Note: the PDK is modified. The flow below ran on ASAP7 with modified .lib files, in which the cells' delays, pin capacitances and power were randomly rescaled. The results are therefore not those of the original ASAP7. The other PDK files (.lef, .gds, wire RC) are unchanged.

==> config.mk <==
export PLATFORM = asap7
export DESIGN_NAME = reg_file_16
export DESIGN_NICKNAME = d
export VERILOG_FILES = /design/src/rtl/reg_file_pkg.sv /design/src/rtl/onehot_chk.sv /design/src/rtl/reg_file_16.sv
export SDC_FILE = /design/constraint.sdc
export NUM_CORES = 1
export LEC_CHECK = 0
export ABC_AREA = 1
export BC_NLDM_LIB_FILES = /design/modified/asap7sc7p5t_AO_RVT_FF_nldm_211120.lib /design/modified/asap7sc7p5t_INVBUF_RVT_FF_nldm_220122.lib /design/modified/asap7sc7p5t_OA_RVT_FF_nldm_211120.lib /design/modified/asap7sc7p5t_SIMPLE_RVT_FF_nldm_211120.lib /design/modified/asap7sc7p5t_SEQ_RVT_FF_nldm_220123.lib
export BUFFER_PORTS_ARGS = -buffer_cell BUFx2_ASAP7_75t_R
export CAP_MARGIN = 10
export CORE_MARGIN = 1
export CORE_UTILIZATION = 43
export CORNER = BC
export CTS_BUF_LIST = BUFx16f_ASAP7_75t_R
export CTS_CLUSTER_SIZE = 25
export DETAILED_ROUTE_END_ITERATION = 8
export GPL_ROUTABILITY_DRIVEN = 0
export GPL_TIMING_DRIVEN = 0
export PLACE_DENSITY_LB_ADDON = 0.25
export RECOVER_POWER = 25
export SETUP_SLACK_MARGIN = 15.0
export SLEW_MARGIN = 25
export SYNTH_ARGS = -nofsm -noshare
export SYNTH_HDL_FRONTEND = slang
export SYNTH_SLANG_ARGS = --single-unit
==> constraint.sdc <==
# times in ps, capacitances in fF
create_clock -name clk -period 225 [get_ports clk]
set_input_delay 45 -clock clk [delete_from_list [all_inputs] [get_ports clk]]
set_output_delay 45 -clock clk [all_outputs]
set_load 1 [all_outputs]
==> src/rtl/reg_file_pkg.sv <==
// Shared constants and FSM state type for the 16-entry register file.
package reg_file_pkg;
    localparam int NREG      = 16;
    localparam int DEF_WIDTH = 16;
    localparam int CNT_W     = 4;

    typedef enum logic {
        IDLE  = 1'b0,
        CLEAR = 1'b1
    } state_t;
endpackage

==> src/rtl/onehot_chk.sv <==
// Classifies an N-bit select vector as all-zero, one-hot or multi-hot.
module onehot_chk #(
    parameter int N = 16
) (
    input  logic [N-1:0] i_vec,
    output logic         o_is_zero,
    output logic         o_is_onehot,
    output logic         o_is_multi
);
    logic [N-1:0] w_low_cleared;

    // v & (v-1) drops the lowest set bit; nothing left means at most one bit.
    assign w_low_cleared = i_vec & (i_vec - N'(1));
    assign o_is_zero     = (i_vec == '0);
    assign o_is_onehot   = !o_is_zero && (w_low_cleared == '0);
    assign o_is_multi    = !o_is_zero && (w_low_cleared != '0);
endmodule

==> src/rtl/reg_file_16.sv <==
// 16 x WIDTH register file with one-hot write, dual combinational read and a
// sequential clear engine. Optional write-to-read bypass: REG_FILE_BYPASS_EN.
module reg_file_16
    import reg_file_pkg::*;
#(
    parameter int WIDTH = DEF_WIDTH,
    parameter int NREG  = reg_file_pkg::NREG
) (
    input  logic             clk,
    input  logic             rst,
    input  logic [NREG-1:0]  we_oh,
    input  logic             wr_valid,
    input  logic [WIDTH-1:0] wdata,
    input  logic [3:0]       rs1,
    input  logic [3:0]       rs2,
    output logic [WIDTH-1:0] rd1,
    output logic [WIDTH-1:0] rd2,
    input  logic             clr_req,
    output logic             busy,
    output logic             err_multi
);
    logic [WIDTH-1:0] r_regs [NREG];
    state_t           r_state;
    logic [CNT_W-1:0] r_cnt;
    logic             r_busy;
    logic             r_err;

    logic w_is_zero;
    logic w_is_onehot;
    logic w_is_multi;
    logic w_wr_ok;
    logic w_commit;

    onehot_chk #(.N(NREG)) u_chk (
        .i_vec       (we_oh),
        .o_is_zero   (w_is_zero),
        .o_is_onehot (w_is_onehot),
        .o_is_multi  (w_is_multi)
    );

    // Writes arriving during a clear are silently dropped, errors included.
    assign w_wr_ok  = wr_valid && !r_busy && !rst;
    assign w_commit = w_wr_ok && w_is_onehot;

`ifdef REG_FILE_BYPASS_EN
    assign rd1 = (w_commit && we_oh[rs1]) ? wdata : r_regs[rs1];
    assign rd2 = (w_commit && we_oh[rs2]) ? wdata : r_regs[rs2];
`else
    assign rd1 = r_regs[rs1];
    assign rd2 = r_regs[rs2];
`endif

    assign busy      = r_busy;
    assign err_multi = r_err;

    always_ff @(posedge clk) begin
        if (rst) begin
            for (int i = 0; i < NREG; i++) r_regs[i] <= '0;
            r_state <= IDLE;
            r_cnt   <= '0;
            r_busy  <= 1'b0;
            r_err   <= 1'b0;
        end else begin
            for (int i = 0; i < NREG; i++)
                if (w_commit && we_oh[i]) r_regs[i] <= wdata;
            if (w_wr_ok && w_is_multi) r_err <= 1'b1;

            case (r_state)
                IDLE: begin
                    if (clr_req) begin
                        r_state <= CLEAR;
                        r_cnt   <= '0;
                        r_busy  <= 1'b1;
                    end
                end
                CLEAR: begin
                    r_regs[r_cnt] <= '0;
                    r_cnt         <= r_cnt + 1'b1;
                    if (r_cnt == CNT_W'(NREG - 1)) begin
                        r_state <= IDLE;
                        r_busy  <= 1'b0;
                    end
                end
                default: r_state <= IDLE;
            endcase
        end
    end

    // The three classifier flags must be mutually exclusive.
    always_ff @(posedge clk) begin
        if (!rst) assert ((32'(w_is_zero) + 32'(w_is_onehot) + 32'(w_is_multi)) == 1);
    end
endmodule

==> asap7_excerpts/config.mk <==
# Some lines of asap7/config.mk
# The design's config.mk overrides what is set with ?=.
export DONT_USE_CELLS          = *x1p*_ASAP7* *xp*_ASAP7*
export DONT_USE_CELLS          += SDF* ICG*
export PLACE_DENSITY ?= 0.60
export MIN_ROUTING_LAYER       ?= M2
export MIN_CLK_ROUTING_LAYER   ?= M4
export MAX_ROUTING_LAYER       ?= M7
==> asap7_excerpts/tech.lef <==
# Some lines of asap7/lef/asap7_tech_1x_201209.lef
LAYER M2
  TYPE ROUTING ;
  DIRECTION HORIZONTAL ;
  WIDTH 0.018 ;
  PITCH 0.045 0.036 ;
END M2
LAYER M3
  TYPE ROUTING ;
  DIRECTION VERTICAL ;
  PITCH 0.036 ;
  WIDTH 0.018 ;
END M3
LAYER M4
  TYPE ROUTING ;
  DIRECTION HORIZONTAL ;
  PITCH 0.048 ;
  WIDTH 0.024 ;
END M4
LAYER M5
  TYPE ROUTING ;
  DIRECTION VERTICAL ;
  PITCH 0.048 ;
  WIDTH 0.024 ;
END M5
LAYER M6
  TYPE ROUTING ;
  DIRECTION HORIZONTAL ;
  PITCH 0.064 ;
  WIDTH 0.032 ;
END M6
LAYER M7
  TYPE ROUTING ;
  DIRECTION VERTICAL ;
  PITCH 0.064 ;
  WIDTH 0.032 ;
  TYPE ROUTING ;
  DIRECTION VERTICAL ;
END M7
# Some lines of asap7/lef/asap7sc7p5t_28_R_1x_220121a.lef
SITE asap7sc7p5t
  CLASS CORE ;
  SIZE 0.054 BY 0.270 ;
END asap7sc7p5t
==> asap7_excerpts/setRC.tcl <==
# Some lines of asap7/setRC.tcl
# kohm/um and fF/um, for estimates until the routed wires are extracted.
set_layer_rc -layer M2 -resistance 4.62311E-02 -capacitance 1.84542E-01
set_layer_rc -layer M3 -resistance 3.63251E-02 -capacitance 1.53955E-01
set_layer_rc -layer M4 -resistance 2.03083E-02 -capacitance 1.89434E-01
set_layer_rc -layer M5 -resistance 1.93005E-02 -capacitance 1.71593E-01
set_layer_rc -layer M6 -resistance 1.18619E-02 -capacitance 1.76146E-01
set_layer_rc -layer M7 -resistance 1.25311E-02 -capacitance 1.47030E-01
set_wire_rc -signal -resistance 3.23151E-02 -capacitance 1.73323E-01
set_wire_rc -clock -resistance 5.13971E-02 -capacitance 1.44549E-01
==> asap7_excerpts/modified/cells.lib <==
/* modified .lib: these are not the original PDK's values */
/* Excerpt of the modified library that the flow read. It holds, for a selection of cell families,
   the type with the most total area after synthesis of run 1. Some cells of the worst setup path
   after synthesis of run 1 are included. Some of that path's arcs have their delay table, with only
   the index points near the path's slews and loads. Of an arc's conditions, only those that set its
   delay on the path are kept. Further tables are examples, with their first few index points only.
   All files have the units and conditions of the first. Everything else is left out. */
/* /design/modified/asap7sc7p5t_AO_RVT_FF_nldm_211120.lib (modified) */
library (asap7sc7p5t_AO_RVT_FF_nldm_211120) {
  delay_model : table_lookup;
  capacitive_load_unit (1,ff);
  leakage_power_unit : "1pW";
  time_unit : "1ps";
  voltage_unit : "1V";
  nom_voltage : 0.77;
  lu_table_template (delay_template_7x7_x1) {
    variable_1 : input_net_transition;
    variable_2 : total_output_net_capacitance;
  }
  power_lut_template (power_template_7x7_x1) {
    variable_1 : input_transition_time;
    variable_2 : total_output_net_capacitance;
  }
  cell (AO21x1_ASAP7_75t_R) {
    area : 0.08748;
    leakage_power () {
      value : 59.0509;
    }
    pin (Y) {
      direction : output;
      function : "(A1 * A2) + (B)";
      max_capacitance : 46.08;
      timing () {
        related_pin : "A2";
        timing_sense : positive_unate;
        timing_type : combinational;
        cell_rise (delay_template_7x7_x1) {
          index_1 ("10, 20, 40");
          index_2 ("0.72, 1.44");
          values ( \
            "14.1862, 16.5215", \
            "16.4216, 18.8141", \
            "19.202, 21.5808" \
          );
        }
      }
      internal_power () {
        related_pin : "B";
        when : "(!A1 * !A2)";
        rise_power (power_template_7x7_x1) {
          index_1 ("5, 10");
          index_2 ("0.72, 1.44, 2.88");
          values ( \
            "0.113352, 0.118685, 0.12331", \
            "0.10791, 0.112298, 0.117084" \
          );
        }
      }
    }
    pin (A1) {
      direction : input;
      capacitance : 0.576607;
    }
    pin (A2) {
      direction : input;
      capacitance : 0.589781;
    }
    pin (B) {
      direction : input;
      capacitance : 0.590051;
    }
  }
}
/* /design/modified/asap7sc7p5t_INVBUF_RVT_FF_nldm_220122.lib (modified) */
library (asap7sc7p5t_INVBUF_RVT_FF_nldm_211120) {
  lu_table_template (delay_template_7x7_x1) {
    variable_1 : input_net_transition;
    variable_2 : total_output_net_capacitance;
  }
  cell (BUFx2_ASAP7_75t_R) {
    area : 0.0729;
    leakage_power () {
      value : 65.2339;
    }
    pin (Y) {
      direction : output;
      function : "A";
      max_capacitance : 92.16;
      timing () {
        related_pin : "A";
        timing_sense : positive_unate;
        timing_type : combinational;
        cell_rise (delay_template_7x7_x1) {
          index_1 ("5, 10, 20");
          index_2 ("2.88, 5.76, 11.52");
          values ( \
            "9.84477, 12.5105, 17.5545", \
            "10.8432, 13.5106, 18.5537", \
            "12.6101, 15.2707, 20.3131" \
          );
        }
      }
    }
    pin (A) {
      direction : input;
      capacitance : 0.444322;
    }
  }
  cell (INVx1_ASAP7_75t_R) {
    area : 0.04374;
    leakage_power () {
      value : 29.3546;
    }
    pin (Y) {
      direction : output;
      function : "!A";
      max_capacitance : 46.08;
      timing () {
        related_pin : "A";
        timing_sense : negative_unate;
        timing_type : combinational;
        cell_rise (delay_template_7x7_x1) {
          index_1 ("5, 10, 20");
          index_2 ("0.72, 1.44");
          values ( \
            "4.01549, 5.54232", \
            "5.15819, 6.84248", \
            "6.77535, 9.01259" \
          );
        }
      }
    }
    pin (A) {
      direction : input;
      capacitance : 0.629019;
    }
  }
}
/* /design/modified/asap7sc7p5t_OA_RVT_FF_nldm_211120.lib (modified) */
library (asap7sc7p5t_OA_RVT_FF_nldm_211120) {
  lu_table_template (delay_template_7x7_x1) {
    variable_1 : input_net_transition;
    variable_2 : total_output_net_capacitance;
  }
  cell (OA21x2_ASAP7_75t_R) {
    area : 0.10206;
    leakage_power () {
      value : 123.129;
    }
    pin (Y) {
      direction : output;
      function : "(A1 * B) + (A2 * B)";
      max_capacitance : 92.16;
    }
    pin (A1) {
      direction : input;
      capacitance : 0.482318;
    }
    pin (A2) {
      direction : input;
      capacitance : 0.505822;
    }
    pin (B) {
      direction : input;
      capacitance : 0.49633;
    }
  }
  cell (OAI22x1_ASAP7_75t_R) {
    area : 0.1458;
    pin (Y) {
      direction : output;
      function : "(!A1 * !A2) + (!B1 * !B2)";
      max_capacitance : 46.08;
      timing () {
        related_pin : "A2";
        timing_sense : negative_unate;
        timing_type : combinational;
        when : "(!A1 * B1 * !B2)";
        cell_fall (delay_template_7x7_x1) {
          index_1 ("5, 10");
          index_2 ("0.72, 1.44");
          values ( \
            "5.62856, 6.85126", \
            "6.80199, 8.0295" \
          );
        }
      }
    }
    pin (A1) {
      direction : input;
      capacitance : 0.934159;
    }
    pin (A2) {
      direction : input;
      capacitance : 1.04145;
    }
    pin (B1) {
      direction : input;
      capacitance : 0.861424;
    }
    pin (B2) {
      direction : input;
      capacitance : 0.974423;
    }
  }
}
/* /design/modified/asap7sc7p5t_SIMPLE_RVT_FF_nldm_211120.lib (modified) */
library (asap7sc7p5t_SIMPLE_RVT_FF_nldm_250407) {
  lu_table_template (delay_template_7x7) {
    variable_1 : input_net_transition;
    variable_2 : total_output_net_capacitance;
  }
  power_lut_template (power_template_7x7) {
    variable_1 : input_transition_time;
    variable_2 : total_output_net_capacitance;
  }
  cell (AND2x2_ASAP7_75t_R) {
    area : 0.08748;
    cell_leakage_power : 93.2173;
    leakage_power () {
      value : 93.2173;
    }
    pin (Y) {
      direction : output;
      function : "(A * B)";
      max_capacitance : 92.16;
    }
    pin (A) {
      direction : input;
      capacitance : 0.531595;
    }
    pin (B) {
      direction : input;
      capacitance : 0.54239;
    }
  }
  cell (AND3x1_ASAP7_75t_R) {
    area : 0.08748;
    pin (Y) {
      direction : output;
      function : "(A * B * C)";
      max_capacitance : 46.08;
      timing () {
        related_pin : "C";
        timing_sense : positive_unate;
        timing_type : combinational;
        cell_rise (delay_template_7x7) {
          index_1 ("5, 10, 20");
          index_2 ("0.72, 1.44");
          values ( \
            "11.1374, 12.8306", \
            "11.5726, 13.2628", \
            "12.3517, 14.0475" \
          );
        }
      }
    }
    pin (A) {
      direction : input;
      capacitance : 0.614123;
    }
    pin (B) {
      direction : input;
      capacitance : 0.5757;
    }
    pin (C) {
      direction : input;
      capacitance : 0.606692;
    }
  }
  cell (NAND2x1_ASAP7_75t_R) {
    area : 0.08748;
    cell_leakage_power : 93.4692;
    leakage_power () {
      value : 93.4692;
    }
    pin (Y) {
      direction : output;
      function : "(!A) + (!B)";
      max_capacitance : 46.08;
      timing () {
        related_pin : "A";
        timing_sense : negative_unate;
        timing_type : combinational;
        cell_rise (delay_template_7x7) {
          index_1 ("5, 10");
          index_2 ("0.72, 1.44, 2.88");
          values ( \
            "6.66925, 8.39119, 11.7384", \
            "8.07882, 9.81105, 13.181" \
          );
        }
      }
    }
    pin (A) {
      direction : input;
      capacitance : 0.949502;
    }
    pin (B) {
      direction : input;
      capacitance : 0.950884;
    }
  }
  cell (NOR2x1_ASAP7_75t_R) {
    area : 0.08748;
    cell_leakage_power : 46.7904;
    leakage_power () {
      value : 46.7904;
    }
    pin (Y) {
      direction : output;
      function : "(!A * !B)";
      max_capacitance : 46.08;
      timing () {
        related_pin : "A";
        timing_sense : negative_unate;
        timing_type : combinational;
        cell_rise (delay_template_7x7) {
          index_1 ("5, 10, 20");
          index_2 ("0.72, 1.44");
          values ( \
            "4.8051, 6.14292", \
            "5.6682, 7.04872", \
            "6.78015, 8.42611" \
          );
        }
      }
      internal_power () {
        related_pin : "B";
        rise_power (power_template_7x7) {
          index_1 ("5, 10, 20");
          index_2 ("0.72, 1.44");
          values ( \
            "0.670194, 0.685682", \
            "0.652973, 0.665818", \
            "0.649931, 0.656448" \
          );
        }
      }
    }
    pin (A) {
      direction : input;
      capacitance : 0.871552;
    }
    pin (B) {
      direction : input;
      capacitance : 0.883352;
    }
  }
  cell (OR3x1_ASAP7_75t_R) {
    area : 0.08748;
    cell_leakage_power : 96.1048;
    leakage_power () {
      value : 96.1048;
    }
    pin (Y) {
      direction : output;
      function : "(A) + (B) + (C)";
      max_capacitance : 46.08;
      timing () {
        related_pin : "A";
        timing_sense : positive_unate;
        timing_type : combinational;
        cell_rise (delay_template_7x7) {
          index_1 ("5, 10");
          index_2 ("0.72, 1.44");
          values ( \
            "7.68886, 9.2909", \
            "8.77199, 10.3761" \
          );
        }
      }
    }
    pin (A) {
      direction : input;
      capacitance : 0.496808;
    }
    pin (B) {
      direction : input;
      capacitance : 0.466022;
    }
    pin (C) {
      direction : input;
      capacitance : 0.491164;
    }
  }
}
/* /design/modified/asap7sc7p5t_SEQ_RVT_FF_nldm_220123.lib (modified) */
library (asap7sc7p5t_SEQ_RVT_FF_nldm_220123) {
  lu_table_template (delay_template_7x7) {
    variable_1 : input_net_transition;
    variable_2 : total_output_net_capacitance;
  }
  power_lut_template (passive_power_template_7x1) {
    variable_1 : input_transition_time;
  }
  cell (DFFHQNx1_ASAP7_75t_R) {
    area : 0.2916;
    leakage_power () {
      value : 198.921;
    }
    pin (QN) {
      direction : output;
      function : "IQN";
      max_capacitance : 46.08;
      timing () {
        related_pin : "CLK";
        timing_sense : non_unate;
        timing_type : rising_edge;
        cell_rise (delay_template_7x7) {
          index_1 ("5, 10");
          index_2 ("0.72, 1.44");
          values ( \
            "28.0166, 30.7815", \
            "29.3221, 32.054" \
          );
        }
      }
    }
    pin (CLK) {
      direction : input;
      capacitance : 0.443708;
      internal_power () {
        when : "(!D * !QN)";
        fall_power (passive_power_template_7x1) {
          index_1 ("5, 10, 20");
          values ( \
            "0.715339, 0.709565, 0.704426" \
          );
        }
      }
    }
    pin (D) {
      direction : input;
      capacitance : 0.528147;
    }
    ff (IQN,IQNN) {
      clocked_on : "CLK";
      next_state : "!D";
    }
  }
}
The following results are with the modified .lib, not the original.
Cells and area after synthesis of run 1, for the excerpt's cell types
Cells by type
  DFFHQNx1: number 263, total area 76.691 µm²
  NOR2x1: number 572, total area 50.039 µm²
  AO21x1: number 562, total area 49.164 µm²
  AND2x2: number 197, total area 17.234 µm²
  BUFx2: number 167, total area 12.174 µm²
  AND3x1: number 103, total area 9.010 µm²
  INVx1: number 60, total area 2.624 µm²
  OA21x2: number 23, total area 2.347 µm²
  NAND2x1: number 25, total area 2.187 µm²
  OR3x1: number 22, total area 1.925 µm²
  OAI22x1: number 11, total area 1.604 µm²
  types not in the excerpt (23): number 434, total area 69.197 µm²
  total: number 2439, total area 294.195 µm²

Cell delays on the worst setup path before layout of run 1
No wires, ideal clock.
Start of the path
  kind: input to output
  input arrival: 45.0 ps
Arc by arc
  INVx1: arc A to Y, edge in and out fall to rise, input slew 0.0 ps, output load 0.89 fF, arc delay 3.2 ps
  BUFx2: arc A to Y, edge in and out rise to rise, input slew 4.7 ps, output load 5.10 fF, arc delay 11.8 ps
  BUFx2: arc A to Y, edge in and out rise to rise, input slew 11.7 ps, output load 5.50 fF, arc delay 13.6 ps
  BUFx2: arc A to Y, edge in and out rise to rise, input slew 12.5 ps, output load 5.75 fF, arc delay 13.9 ps
  BUFx2: arc A to Y, edge in and out rise to rise, input slew 13.0 ps, output load 5.63 fF, arc delay 13.9 ps
  BUFx2: arc A to Y, edge in and out rise to rise, input slew 12.8 ps, output load 5.90 fF, arc delay 14.1 ps
  AO21x1: arc A2 to Y, edge in and out rise to rise, input slew 13.3 ps, output load 0.61 fF, arc delay 14.5 ps
  AND3x1: arc C to Y, edge in and out rise to rise, input slew 7.6 ps, output load 1.04 fF, arc delay 12.1 ps
  OAI22x1: arc A2 to Y, edge in and out rise to fall, input slew 7.2 ps, output load 1.00 fF, arc delay 6.6 ps
End of the path
  data arrival time: 148.9 ps
  required time: 180.0 ps
  setup slack: 31.1 ps

The following results are with the modified .lib, not the original.
==> results.txt, run 1 <==
----------------------------------------------------
[Clock tree]
  Max Buffers Root-to-Sink ... 3
  Count of hold buffers inserted by post-cts repair ... 0
  Clk pin slew, worst setup/hold paths ... 10 ps
  # clock sinks ... 263
  Number of buffers added by the clock tree synthesis step ... 18
  Clock latency on the worst-skew pair ... 37 ps
  Root buffer cell ... BUFx16f
  H-tree levels ... 1
  TritonCTS clock tree ... done

[Power and ir drop]
  Power density over the cells ... 12440 mW/mm2
  Worst vdd rail ir drop ... 9.330 mV
  Cell-internal power ... 2.989 mW
  Overall power consumption ... 4.039 mW
  Sw frac ... 26.01%
  Part of the total power dissipated in combinational logic ... 20.1%
  P_sw ... 1.051 mW
  Leakage dissipation ... 199.8 nW
  Clock share of power ... 36.6%
  Sequential fraction of design power ... 43.2%

[STA]
  Unrepaired setup endpoints after global routing ... yes
  Setup violations, final ... 0
  Clock tree skew after final layout ... 4.652 ps
  Count of pins over their slew limit ... 0
  F_max ... 4684 MHz
  Relative slew slack ... 80.70%
  Minimum hold slack ... 20.30 ps
  Actual transition at the worst max-transition pin ... 61.75 ps
  Part of the cycle the worst path needs ... 94.88%
  Worst setup margin ... 11.52 ps
  Final period demand of the worst path ... 213.5 ps
  Final hold vios ... 0

[Place]
  Estimated wirelength of the detail-placed design ... 7596 um
  Number of placed cells counting well taps ... 2753
  Number of port buffers ... 73
  Post-Place Setup Slack ... -27.23 ps

[Global route]
  Total Routing Usage GR ... 14.73%
  Largest net degree at the start of global routing ... 21
  Vias in the first global route ... 20480
  Total grt overflow ... 0
  Global-route wire length before repair ... 13760 um

[Floorplanning]
  Die Y ... 28.16 um
  Starting density of the core ... 43.52%
  Number of ports placed on the die boundary ... 78
  Count of standard-cell rows ... 96
  Core footprint ... 676.0 um2
  Chip width ... 28.16 um
  Area of the die ... 792.8 um2

[Worst hold path]
  Hold Crit Depth ... 3
  Worst min path class ... primary input to register
  Startpoint of the most critical hold path ... clr_req
  Hold path endpoint ... r_state

[Critical path]
  Setup crit end kind ... primary output
  Source of the worst register-to-register timing path ... busy
  Crit-path max FO ... 11
  Data arrival time at the worst-slack endpoint ... 168 ps
  Required arrival time at the worst endpoint ... 180 ps
  Length in cells of the worst reg-to-reg path ... 9
  CP Class ... primary input to primary output
  R2R setup slack ... 47 ps
  Worst r2r dst ... r_regs[12][7]
  Setup crit start kind ... primary input

[Route]
  Initial drt markers ... 458
  Wirelength, routed ... 10150 um
  Detailed-routed wire length on M3 ... 4833 um
  Routed length on M4 ... 1479 um
  Post-route ant nets ... 0
  Wl on M2 ... 3479 um
  Detailed-routing iteration count for the pre-antenna-repair pass ... 5
  Post-route DRC violation count ... 0
  Total via count in the routed design ... 23300
  Drt wl/cell ... 3.568 um
  Vias per Instance ... 8.189

[Run status]
  Status ... complete, no violations

[Synthesis]
  Mapped Cells ... 2439
  Cell types with the largest area share after synthesis ... DFFHQNx1 26%, NOR2x1 17%, AO21x1 17%
  Most instantiated library cell after synthesis ... NOR2x1
  Share of flip-flops with an asynchronous set or reset ... 0%
  Top FF cell, synth ... DFFHQNx1
  Number of synthesized register bits ... 263
  Unique masters post-synth ... 34
  Average instance area after synthesis ... 0.1206 um2
  Net count after synthesis ... 2483
  Sequential fraction of the synthesis area ... 26.07%
  Ranking of synthesized cells by instance count ... 572 x NOR2x1, 562 x AO21x1, 263 x DFFHQNx1, 263 x NOR3x1, 197 x AND2x2
  Cell type with the highest aggregate area in the netlist ... DFFHQNx1
  Total standard cell area after synthesis ... 294.2 um2
  Area share of the largest cell type after synthesis ... 26.07%
  Number of warnings reported in the yosys synthesis log ... 1

[Cells and area]
  Layout cell share with drive strength beyond 1 ... 26.92%
  Area added between synthesis and finish ... 10.37%
  NumNets Final ... 2637
  Antenna diode count ... 0
  Post-route non-filler standard cell count ... 2845

[Run]
  Total of max-cap violations ... 0

----------------------------------------------------
[state kept, by name, summed over array words and instances (netlist names)]
signal	flops
busy	1
r_regs	256
r_state	1
r_cnt	4
err_multi	1
[layout make-up]
class	instances	area, um2
plain buffers	228	28.05
clock buffers	19	6.094
clock inverters	12	0.9477
fillers	3524	351.3
inverters	67	3.222
multi-input cells	1881	191.1
flip-flops and latches	263	76.72
well taps	241	7.028
repair buffers	134	11.52
[layer usage]
layer	GRT usage [%]	vias to the layer above	part of all wire [%]
M1	-	8359	-
M2	32.46	12620	34
M3	29.82	1990	48
M4	6.414	281	15
M5	3.138	43	3.0
M6	0	2	0.50
M7	0	-	0.030
[worst max-delay path by stage]
stage | from | end | slack (ps) | depth (start not counted)
after detailed placement | rs1[0] | rd1[15] | -27 | 11
after global routing | r_regs[15][0] | rd1[0] | 10 | 7
after CTS | r_regs[15][0] | rd1[0] | 11 | 7
after global placement | rs1[0] | rd1[15] | -28 | 11
after floorplan | rs1[0] | rd1[15] | 31 | 9
final | rs1[0] | rd1[0] | 12 | 11
[timing repair]
item,4_1_cts,5_1_grt
endpoints found under the setup margin,32,32
setup buffers,38,12
pin swaps,18,33
resized for setup,159,83
cloned,3,8
[through the flow]
| step | area (um2) | TNS [ps] | utilization (%) |
|---|---|---|---|
| floorplan | 294.2 | 0 | - |
| global placement | 306.5 | -239.9 | 45.34 |
| detailed placement | 306.5 | -233.6 | 45.34 |
| CTS | 321.2 | 0 | 47.50 |
| global route | 324.7 | 0 | 48.03 |
| finish | 324.7 | 0 | 48.03 |
[power by group through the flow]
stage	registers [mW]	logic [mW]	clock network [mW]
after floorplan	1.79	0.525	0
after global placement	1.79	0.704	0
after detailed placement	1.79	0.707	0
after CTS	1.75	0.751	1.48
after global routing	1.74	0.818	1.53
final	1.75	0.812	1.48
[critical path, cell delays in order]
cell and delay [ps]:
BUFx6f 7, INVx4 5, BUFx12f 10, BUFx12f 10, BUFx6f 11, AO21x1 16
AO21x1 19, AND2x2 11, OA21x2 14, INVx1 4, BUFx3 7
[logic make-up after synthesis]
family / share of synthesized area [%]
buffers and inverters: 8.544
flip-flops: 26.07
AND/OR/NAND/NOR: 46.97
AO/OA/AOI/OAI: 18.42
[layout by cell type (no fill, tap or decap), types with 4 or more instances in the layout]
cell      instances
AND2x2          197
AND3x1          102
AO21x1          559
BUFx12f          34
BUFx16f          23
BUFx2           160
BUFx3            90
BUFx4             6
BUFx4f           20
BUFx5             8
BUFx6f           36
BUFx8             4
DFFHQNx1        261
INVx1            67
NAND2x1          27
NOR2x1          572
NOR2x2           64
NOR3x1          272
NOR3x2            6
OA21x2           23
OAI21x1           4
OAI22x1          11
OR2x2             8
OR3x1            22
Power figures use the tool's default switching activity.
==> inputs of run 2 (changes only) <==
- SYNTH_HIERARCHICAL: not set -> 1
- SYNTH_MINIMUM_KEEP_SIZE: not set -> 0
- TNS_END_PERCENT: not set -> 10
The following results are with the modified .lib, not the original.
==> results.txt, run 2 <==
----------------------------------------------------
[Place]
  Placed Instance Area ... 331.5 um2 (was 306.5 um2)
  Estimated wirelength of the detail-placed design ... 8228 um (was 7596 um)
  Number of port buffers ... 70 (was 73)

[STA]
  Final hold vios ... 0 (unchanged)
  Final setup TNS ... 0 ps (unchanged)
  Clock tree skew after final layout ... 3.063 ps (was 4.652 ps)
  Part of the cycle the worst path needs ... 92.10% (was 94.88%)
  Final period demand of the worst path ... 207.2 ps (was 213.5 ps)
  Count of pins over their slew limit ... 0 (unchanged)
  Relative slew slack ... 82.53% (was 80.70%)
  Setup violations, final ... 0 (unchanged)
  F_max ... 4826 MHz (was 4684 MHz)
  Actual transition at the worst max-transition pin ... 55.91 ps (was 61.75 ps)
  Unrepaired setup endpoints after global routing ... no (was yes)

[Route]
  Post-route ant nets ... 0 (unchanged)
  Drt wl/cell ... 3.387 um (was 3.568 um)
  Wirelength, routed ... 10490 um (was 10150 um)
  Initial drt markers ... 334 (was 458)
  Total via count in the routed design ... 24490 (was 23300)
  Vias per Instance ... 7.906 (was 8.189)
  Post-route DRC violation count ... 0 (unchanged)
  Detailed-routing iteration count for the pre-antenna-repair pass ... 5 (unchanged)

[Critical path]
  Critical Path Most Common Cell ... BUFx3
  Critical Path Slowest Stage Cell ... BUFx3 (was AO21x1)
  Worst r2r dst ... r_regs[13][13] (was r_regs[12][7])
  Required arrival time at the worst endpoint ... 180 ps (about the same)
  Data arrival time at the worst-slack endpoint ... 162 ps (was 168 ps)
  Count of buffering cells on the critical path with inverters included ... 6 (was 7)
  Source of the worst register-to-register timing path ... busy (unchanged)
  Setup crit end kind ... primary output (unchanged)
  R2R setup slack ... 89 ps (was 47 ps)
  CP Class ... primary input to primary output (unchanged)
  Family with the most delay on the worst path ... buffers and inverters (unchanged)
  Cells traversed along the worst timing path ... BUFx2 -> INVx1 -> BUFx3 -> BUFx3 -> BUFx3 -> OAI21x1 -> NOR2x1 -> OAI21x1 -> OAI22x1 -> BUFx2 (was BUFx6f -> INVx4 -> BUFx12f -> BUFx12f -> BUFx6f -> AO21x1 -> AO21x1 -> AND2x2 -> OA21x2 -> INVx1 -> BUFx3)
  Length in cells of the worst reg-to-reg path ... 7 (was 9)
  Setup crit start kind ... primary input (unchanged)
  Crit-path max FO ... 10 (was 11)
  Worst path max stage delay ... 16 ps (was 19 ps)

[Clock tree]
  Clk pin slew, worst setup/hold paths ... 9 ps (was 10 ps)
  Root buffer cell ... BUFx16f (unchanged)
  Max Buffers Root-to-Sink ... 3 (unchanged)
  Count of hold buffers inserted by post-cts repair ... 0 (unchanged)
  Clock latency on the worst-skew pair ... 36 ps (was 37 ps)
  PostCTS Resize Cnt ... 0 (was 159)
  TritonCTS clock tree ... done (unchanged)
  Number of buffers added by the clock tree synthesis step ... 19 (was 18)
  H-tree levels ... 1 (unchanged)
  # clock sinks ... 263 (unchanged)
  Post-CTS setup-driven buffer insertion count ... 0 (was 38)

[Worst hold path]
  Worst min path class ... primary input to register (unchanged)
  Startpoint of the most critical hold path ... clr_req (unchanged)
  Hold Crit Depth ... 3 (unchanged)
  Hold path endpoint ... r_state (unchanged)

[Cells and area]
  Largest registers ... r_regs x256, r_cnt x4 (unchanged)
  Core utilization of the finished layout ... 46.00% (was 48.03%)
  Area occupied by multi-input gates ... 214.0 um2 (was 191.1 um2)
  Largest register FFs ... 256 (unchanged)
  Antenna diode count ... 0 (unchanged)
  Final std cell area, no fill ... 337.3 um2 (was 324.7 um2)
  Area used by sequential logic in the layout ... 76.69 um2 (was 76.72 um2)
  Register ranked first by flip-flop count ... r_regs (unchanged)
  Commonest non-fill, non-tap cell in the layout ... NOR2x1 (unchanged)
  NumNets Final ... 2880 (was 2637)
  Area added between synthesis and finish ... 5.711% (was 10.37%)
  Fill cells ... 3855 (was 3524)
  Layout cell share with drive strength beyond 1 ... 26.69% (was 26.92%)
  Top library cells by usage in the layout, fill and taps aside ... 738 x NOR2x1, 398 x AND2x2, 391 x OAI21x1, 263 x DFFHQNx1, 260 x NOR3x1 (was 572 x NOR2x1, 559 x AO21x1, 272 x NOR3x1, 261 x DFFHQNx1, 197 x AND2x2)

[Power and ir drop]
  Clock share of power ... 36.2% (was 36.6%)
  Sequential fraction of design power ... 42.9% (was 43.2%)
  Power density over the cells ... 12090 mW/mm2 (was 12440 mW/mm2)
  Leakage dissipation ... 219.1 nW (was 199.8 nW)
  Part of the total power dissipated in combinational logic ... 20.9% (was 20.1%)
  Sw frac ... 27.66% (was 26.01%)
  P_sw ... 1.128 mW (was 1.051 mW)
  Cell-internal power ... 2.951 mW (was 2.989 mW)
  Worst vdd rail ir drop ... 13.68 mV (was 9.330 mV)

[Synthesis]
  Xor/xnor cell area share of the yosys netlist ... 0.05026% (was 0%)
  Unique masters post-synth ... 25 (was 34)
  Most instantiated library cell after synthesis ... NOR2x1 (unchanged)
  Cell type with the highest aggregate area in the netlist ... DFFHQNx1 (unchanged)
  Post-synthesis simple-gate area fraction ... 51.59% (was 46.97%)
  Post-synthesis share of cell area spent on full adders, half adders and majority gates ... 0% (unchanged)
  Top FF cell, synth ... DFFHQNx1 (unchanged)
  Net count after synthesis ... 2789 (was 2483)
  Number of synthesized register bits ... 263 (unchanged)
  Ranking of synthesized cells by instance count ... 736 x NOR2x1, 398 x AND2x2, 391 x OAI21x1, 263 x DFFHQNx1, 260 x NOR3x1 (was 572 x NOR2x1, 562 x AO21x1, 263 x DFFHQNx1, 263 x NOR3x1, 197 x AND2x2)
  Largest family of logic cells by synthesized area ... simple AND/OR/NAND/NOR gates (unchanged)
  Area share of the largest cell type after synthesis ... 24.03% (was 26.07%)
  Mapped Cells ... 2745 (was 2439)
  Average instance area after synthesis ... 0.1162 um2 (was 0.1206 um2)
  Total standard cell area after synthesis ... 319.1 um2 (was 294.2 um2)
  Cell types with the largest area share after synthesis ... DFFHQNx1 24%, NOR2x1 20%, OAI21x1 14% (was DFFHQNx1 26%, NOR2x1 17%, AO21x1 17%)
  Share of flip-flops with an asynchronous set or reset ... 0% (unchanged)
  Number of warnings reported in the yosys synthesis log ... 33 (was 1)
  Area fraction in compound gates after synthesis ... 15.68% (was 18.42%)
  Sequential fraction of the synthesis area ... 24.03% (was 26.07%)

[Global route]
  Vias in the first global route ... 21380 (was 20480)
  Total grt overflow ... 0 (unchanged)
  Global-route wire length before repair ... 14430 um (was 13760 um)
  Total Routing Usage GR ... 14.28% (was 14.73%)
  Largest net degree at the start of global routing ... 20 (was 21)

[Floorplanning]
  Die Y ... 29.24 um (was 28.16 um)
  Area of the die ... 855.0 um2 (was 792.8 um2)
  Chip width ... 29.24 um (was 28.16 um)
  Count of standard-cell rows ... 100 (was 96)
  Starting density of the core ... 43.51% (was 43.52%)
  Number of ports placed on the die boundary ... 78 (unchanged)
  Core footprint ... 733.4 um2 (was 676.0 um2)

[Run]
  Total of max-cap violations ... 0 (unchanged)

[Run status]
  Status ... complete, no violations (unchanged)

----------------------------------------------------
## run 2: cell type report
| cell class | instances | area share [%] |
|---|---|---|
| clock buffers | 19 | 1.807 |
| clock inverters | 13 | 0.2377 |
| plain buffers | 228 | 5.701 |
| well taps | 251 | 2.170 |
| flip-flops and latches | 263 | 22.74 |
| repair buffers | 70 | 1.513 |
| inverters | 181 | 2.386 |
| multi-input cells | 2073 | 63.45 |
## run 2: cell families (layout without fill, tap and decap cells)
kind of cell / count (synthesis) / count (layout)
simple gates: 1644 / 1644
compound gates: 428 / 428
buf+inv: 409 / 511
flops: 263 / 263
xor+xnor: 1 / 1
## run 2: worst max-delay path by stage
stage | from | end | slack, ps | depth (start not counted)
floorplan | we_oh[8] | r_regs[15][1] | 49 | 13
global placement | we_oh[9] | r_regs[3][13] | 21 | 14
detailed placement | we_oh[3] | r_regs[2][8] | 18 | 16
CTS | rs2[0] | rd2[5] | 22 | 9
global route | rs2[0] | rd2[6] | 16 | 10
finish | rs2[0] | rd2[2] | 18 | 10
## run 2: routing by layer
metal / track usage (%) / wire length [um] / vias to the layer above
M3: 28.77 / 4990 / 1812
M7: 0.07792 / 6 / -
M5: 3.394 / 414 / 12
M6: 0 / 6 / 2
M4: 5.337 / 1317 / 272
M2: 32.04 / 3757 / 13570
M1: - / - / 8822
## run 2: power by group through the flow
stage,Clock [mW],Combinational (mW),Sequential (mW)
after floorplan,0,0.632,1.79
final,1.48,0.854,1.75
after global routing,1.53,0.870,1.75
after global placement,0,0.834,1.79
after CTS,1.48,0.839,1.76
after detailed placement,0,0.837,1.79
## run 2: per-stage QoR
step	power [mW]	instances	hold slack [ps]	setup WS [ps]
3_5_place_dp	2.627	3066	29.08	18.43
6_report	4.079	3098	17.24	17.78
5_1_grt	4.147	3098	15.09	16.12
2_1_floorplan	2.421	2745	28.08	48.86
4_1_cts	4.070	3098	13.76	22.09
3_3_place_gp	2.623	3066	29.54	20.83
## run 2: tightest hold or removal path: cells and delay by family
kind	cells	cell delay, ps
simple gates	2	10
buf+inv	1	8
==> inputs of run 3 (changes only) <==
- CELL_PAD_IN_SITES_DETAIL_PLACEMENT: not set -> 1
- CELL_PAD_IN_SITES_GLOBAL_PLACEMENT: not set -> 2
- CORE_UTILIZATION: 43 -> 40
- SKIP_LAST_GASP: not set -> 1
The following results are with the modified .lib, not the original.
==> results.txt, run 3 (synthesized netlist as in run 2, its figures left out) <==
----------------------------------------------------
[Critical path]
  Required arrival time at the worst endpoint ... 180 ps (about the same)
  Data arrival time at the worst-slack endpoint ... 163 ps (was 162 ps)
  Setup crit start kind ... primary input (unchanged)
  Cells traversed along the worst timing path ... BUFx2 -> BUFx3 -> BUFx3 -> BUFx2 -> NOR2x1 -> NOR2x1 -> OAI21x1 -> OAI22x1 -> BUFx2 (was BUFx2 -> INVx1 -> BUFx3 -> BUFx3 -> BUFx3 -> OAI21x1 -> NOR2x1 -> OAI21x1 -> OAI22x1 -> BUFx2)
  Worst path max stage delay ... 19 ps (was 16 ps)
  Critical Path Slowest Stage Cell ... BUFx2 (was BUFx3)
  Crit-path max FO ... 10 (unchanged)
  CP Class ... primary input to primary output (unchanged)
  Count of buffering cells on the critical path with inverters included ... 5 (was 6)
  Family with the most delay on the worst path ... buffers and inverters (unchanged)
  Setup crit end kind ... primary output (unchanged)
  Critical Path Most Common Cell ... BUFx2 (was BUFx3)

[Clock tree]
  Max Buffers Root-to-Sink ... 3 (unchanged)
  Clk pin slew, worst setup/hold paths ... 7 ps (was 9 ps)
  Root buffer cell ... BUFx16f (unchanged)
  Post-CTS setup-driven buffer insertion count ... 0 (unchanged)
  Count of hold buffers inserted by post-cts repair ... 0 (unchanged)
  # clock sinks ... 263 (unchanged)
  Number of buffers added by the clock tree synthesis step ... 19 (unchanged)
  Clock latency on the worst-skew pair ... 39 ps (was 36 ps)
  TritonCTS clock tree ... done (unchanged)
  H-tree levels ... 1 (unchanged)

[Cells and area]
  Antenna diode count ... 0 (unchanged)
  Largest registers ... r_regs x256, r_cnt x4 (unchanged)
  Core utilization of the finished layout ... 42.70% (was 46.00%)
  Post-route non-filler standard cell count ... 3109 (was 3098)
  Commonest non-fill, non-tap cell in the layout ... NOR2x1 (unchanged)
  Top library cells by usage in the layout, fill and taps aside ... 738 x NOR2x1, 398 x AND2x2, 391 x OAI21x1, 263 x DFFHQNx1, 260 x NOR3x1 (unchanged)
  Fill cells ... 5267 (was 3855)
  Area added between synthesis and finish ... 5.917% (was 5.711%)
  NumNets Final ... 2880 (unchanged)
  Register ranked first by flip-flop count ... r_regs (unchanged)
  Layout cell share with drive strength beyond 1 ... 26.72% (was 26.69%)
  Largest register FFs ... 256 (unchanged)
  Final std cell area, no fill ... 338.0 um2 (was 337.3 um2)

[Global route]
  Vias in the first global route ... 22430 (was 21380)
  Global-route wire length before repair ... 15630 um (was 14430 um)
  Total grt overflow ... 0 (unchanged)
  Largest net degree at the start of global routing ... 20 (unchanged)
  Total Routing Usage GR ... 14.62% (was 14.28%)

[Floorplanning]
  Core footprint ... 791.5 um2 (was 733.4 um2)
  Area of the die ... 914.7 um2 (was 855.0 um2)
  Starting density of the core ... 40.31% (was 43.51%)
  Count of standard-cell rows ... 104 (was 100)
  Chip width ... 30.24 um (was 29.24 um)
  Die Y ... 30.24 um (was 29.24 um)
  Number of ports placed on the die boundary ... 78 (unchanged)

[STA]
  Unrepaired setup endpoints after global routing ... yes (was no)
  Relative slew slack ... 83.24% (was 82.53%)
  Count of pins over their slew limit ... 0 (unchanged)
  Final setup TNS ... 0 ps (unchanged)
  Minimum hold slack ... 15.26 ps (was 17.24 ps)
  F_max ... 4808 MHz (was 4826 MHz)
  Final period demand of the worst path ... 208.0 ps (was 207.2 ps)
  Clock tree skew after final layout ... 6.314 ps (was 3.063 ps)
  Part of the cycle the worst path needs ... 92.44% (was 92.10%)
  Actual transition at the worst max-transition pin ... 53.64 ps (was 55.91 ps)
  Setup violations, final ... 0 (unchanged)
  Final hold vios ... 0 (unchanged)

[Power and ir drop]
  Worst vdd rail ir drop ... 7.091 mV (was 13.68 mV)
  Power density over the cells ... 12100 mW/mm2 (was 12090 mW/mm2)
  Leakage dissipation ... 219.4 nW (was 219.1 nW)

[Run]
  Total of max-cap violations ... 0 (unchanged)

[Run status]
  Status ... complete, no violations (unchanged)

[Route]
  Wl on M2 ... 4295 um (was 3757 um)
  Detailed-routing iteration count for the pre-antenna-repair pass ... 3 (was 5)
  Post-route ant nets ... 0 (unchanged)
  Routed length on M4 ... 972 um (was 1317 um)
  Vias per Instance ... 7.783 (was 7.906)
  Post-route DRC violation count ... 0 (unchanged)
  Wirelength, routed ... 11440 um (was 10490 um)
  Total via count in the routed design ... 24200 (was 24490)
  Initial drt markers ... 407 (was 334)
  Drt wl/cell ... 3.680 um (was 3.387 um)
  Detailed-routed wire length on M3 ... 5832 um (was 4990 um)

[Place]
  Number of port buffers ... 70 (unchanged)
  Placed Instance Area ... 331.8 um2 (was 331.5 um2)
  Estimated wirelength of the detail-placed design ... 9072 um (was 8228 um)
  Number of placed cells counting well taps ... 3076 (was 3066)

[Worst hold path]
  Worst min path class ... primary input to register (unchanged)

----------------------------------------------------
run 3: worst paths after layout:
kind         startpoint            end  slack, ps  cells past startpoint
max              rs2[0]         rd2[3]         17                      9
min             clr_req        r_state         15                      3
max reg2reg        busy  r_regs[9][12]         84                      7
min reg2reg        busy           busy         31                      1
run 3: per-stage QoR:
stage	power (mW)	setup slack (ps)
6_report	4.090	17.02
2_1_floorplan	2.421	48.86
3_5_place_dp	2.637	18.65
5_1_grt	4.172	14.91
3_3_place_gp	2.630	20.71
4_1_cts	4.095	19.74
run 3: worst min-delay path: cells and delay by family:
family,cells,cell delay (ps)
simple gates,2,9
buf+inv,1,8
run 3: metal layers:
layer,vias up,global-route usage [%],share of wire [%]
M5,4,2.726,3.0
M1,8823,-,-
M6,0,0,0.0087
M3,1197,31.78,51
M2,13980,32.18,38
M4,194,3.786,8.5
M7,-,0,0
run 3: area by class of cell:
class                           count  area, um2  area share, %
Clock buffer                       19      6.094          1.803
Clock inverter                     14     0.8456         0.2502
Sequential cell                   263      76.69          22.69
Multi-Input combinational cell   2073      214.3          63.40
Buffer                            228      19.35          5.725
Timing Repair Buffer               70      5.103          1.510
Tap cell                          261      7.611          2.252
Inverter                          181      8.019          2.373
run 3: report_power, final:
group | internal, mW | switching (mW) | total (mW)
registers | 1.75 | 0.00252 | 1.75
logic | 0.353 | 0.506 | 0.859
clock network | 0.853 | 0.629 | 1.48
total | 2.95 | 1.14 | 4.09
run 3: repair_timing:
| item | CTS | global route |
|---|---|---|
| endpoints found under the setup margin | 0 | 3 |
| endpoints found under the hold margin | 0 | 0 |
| resized for setup | 0 | 2 |
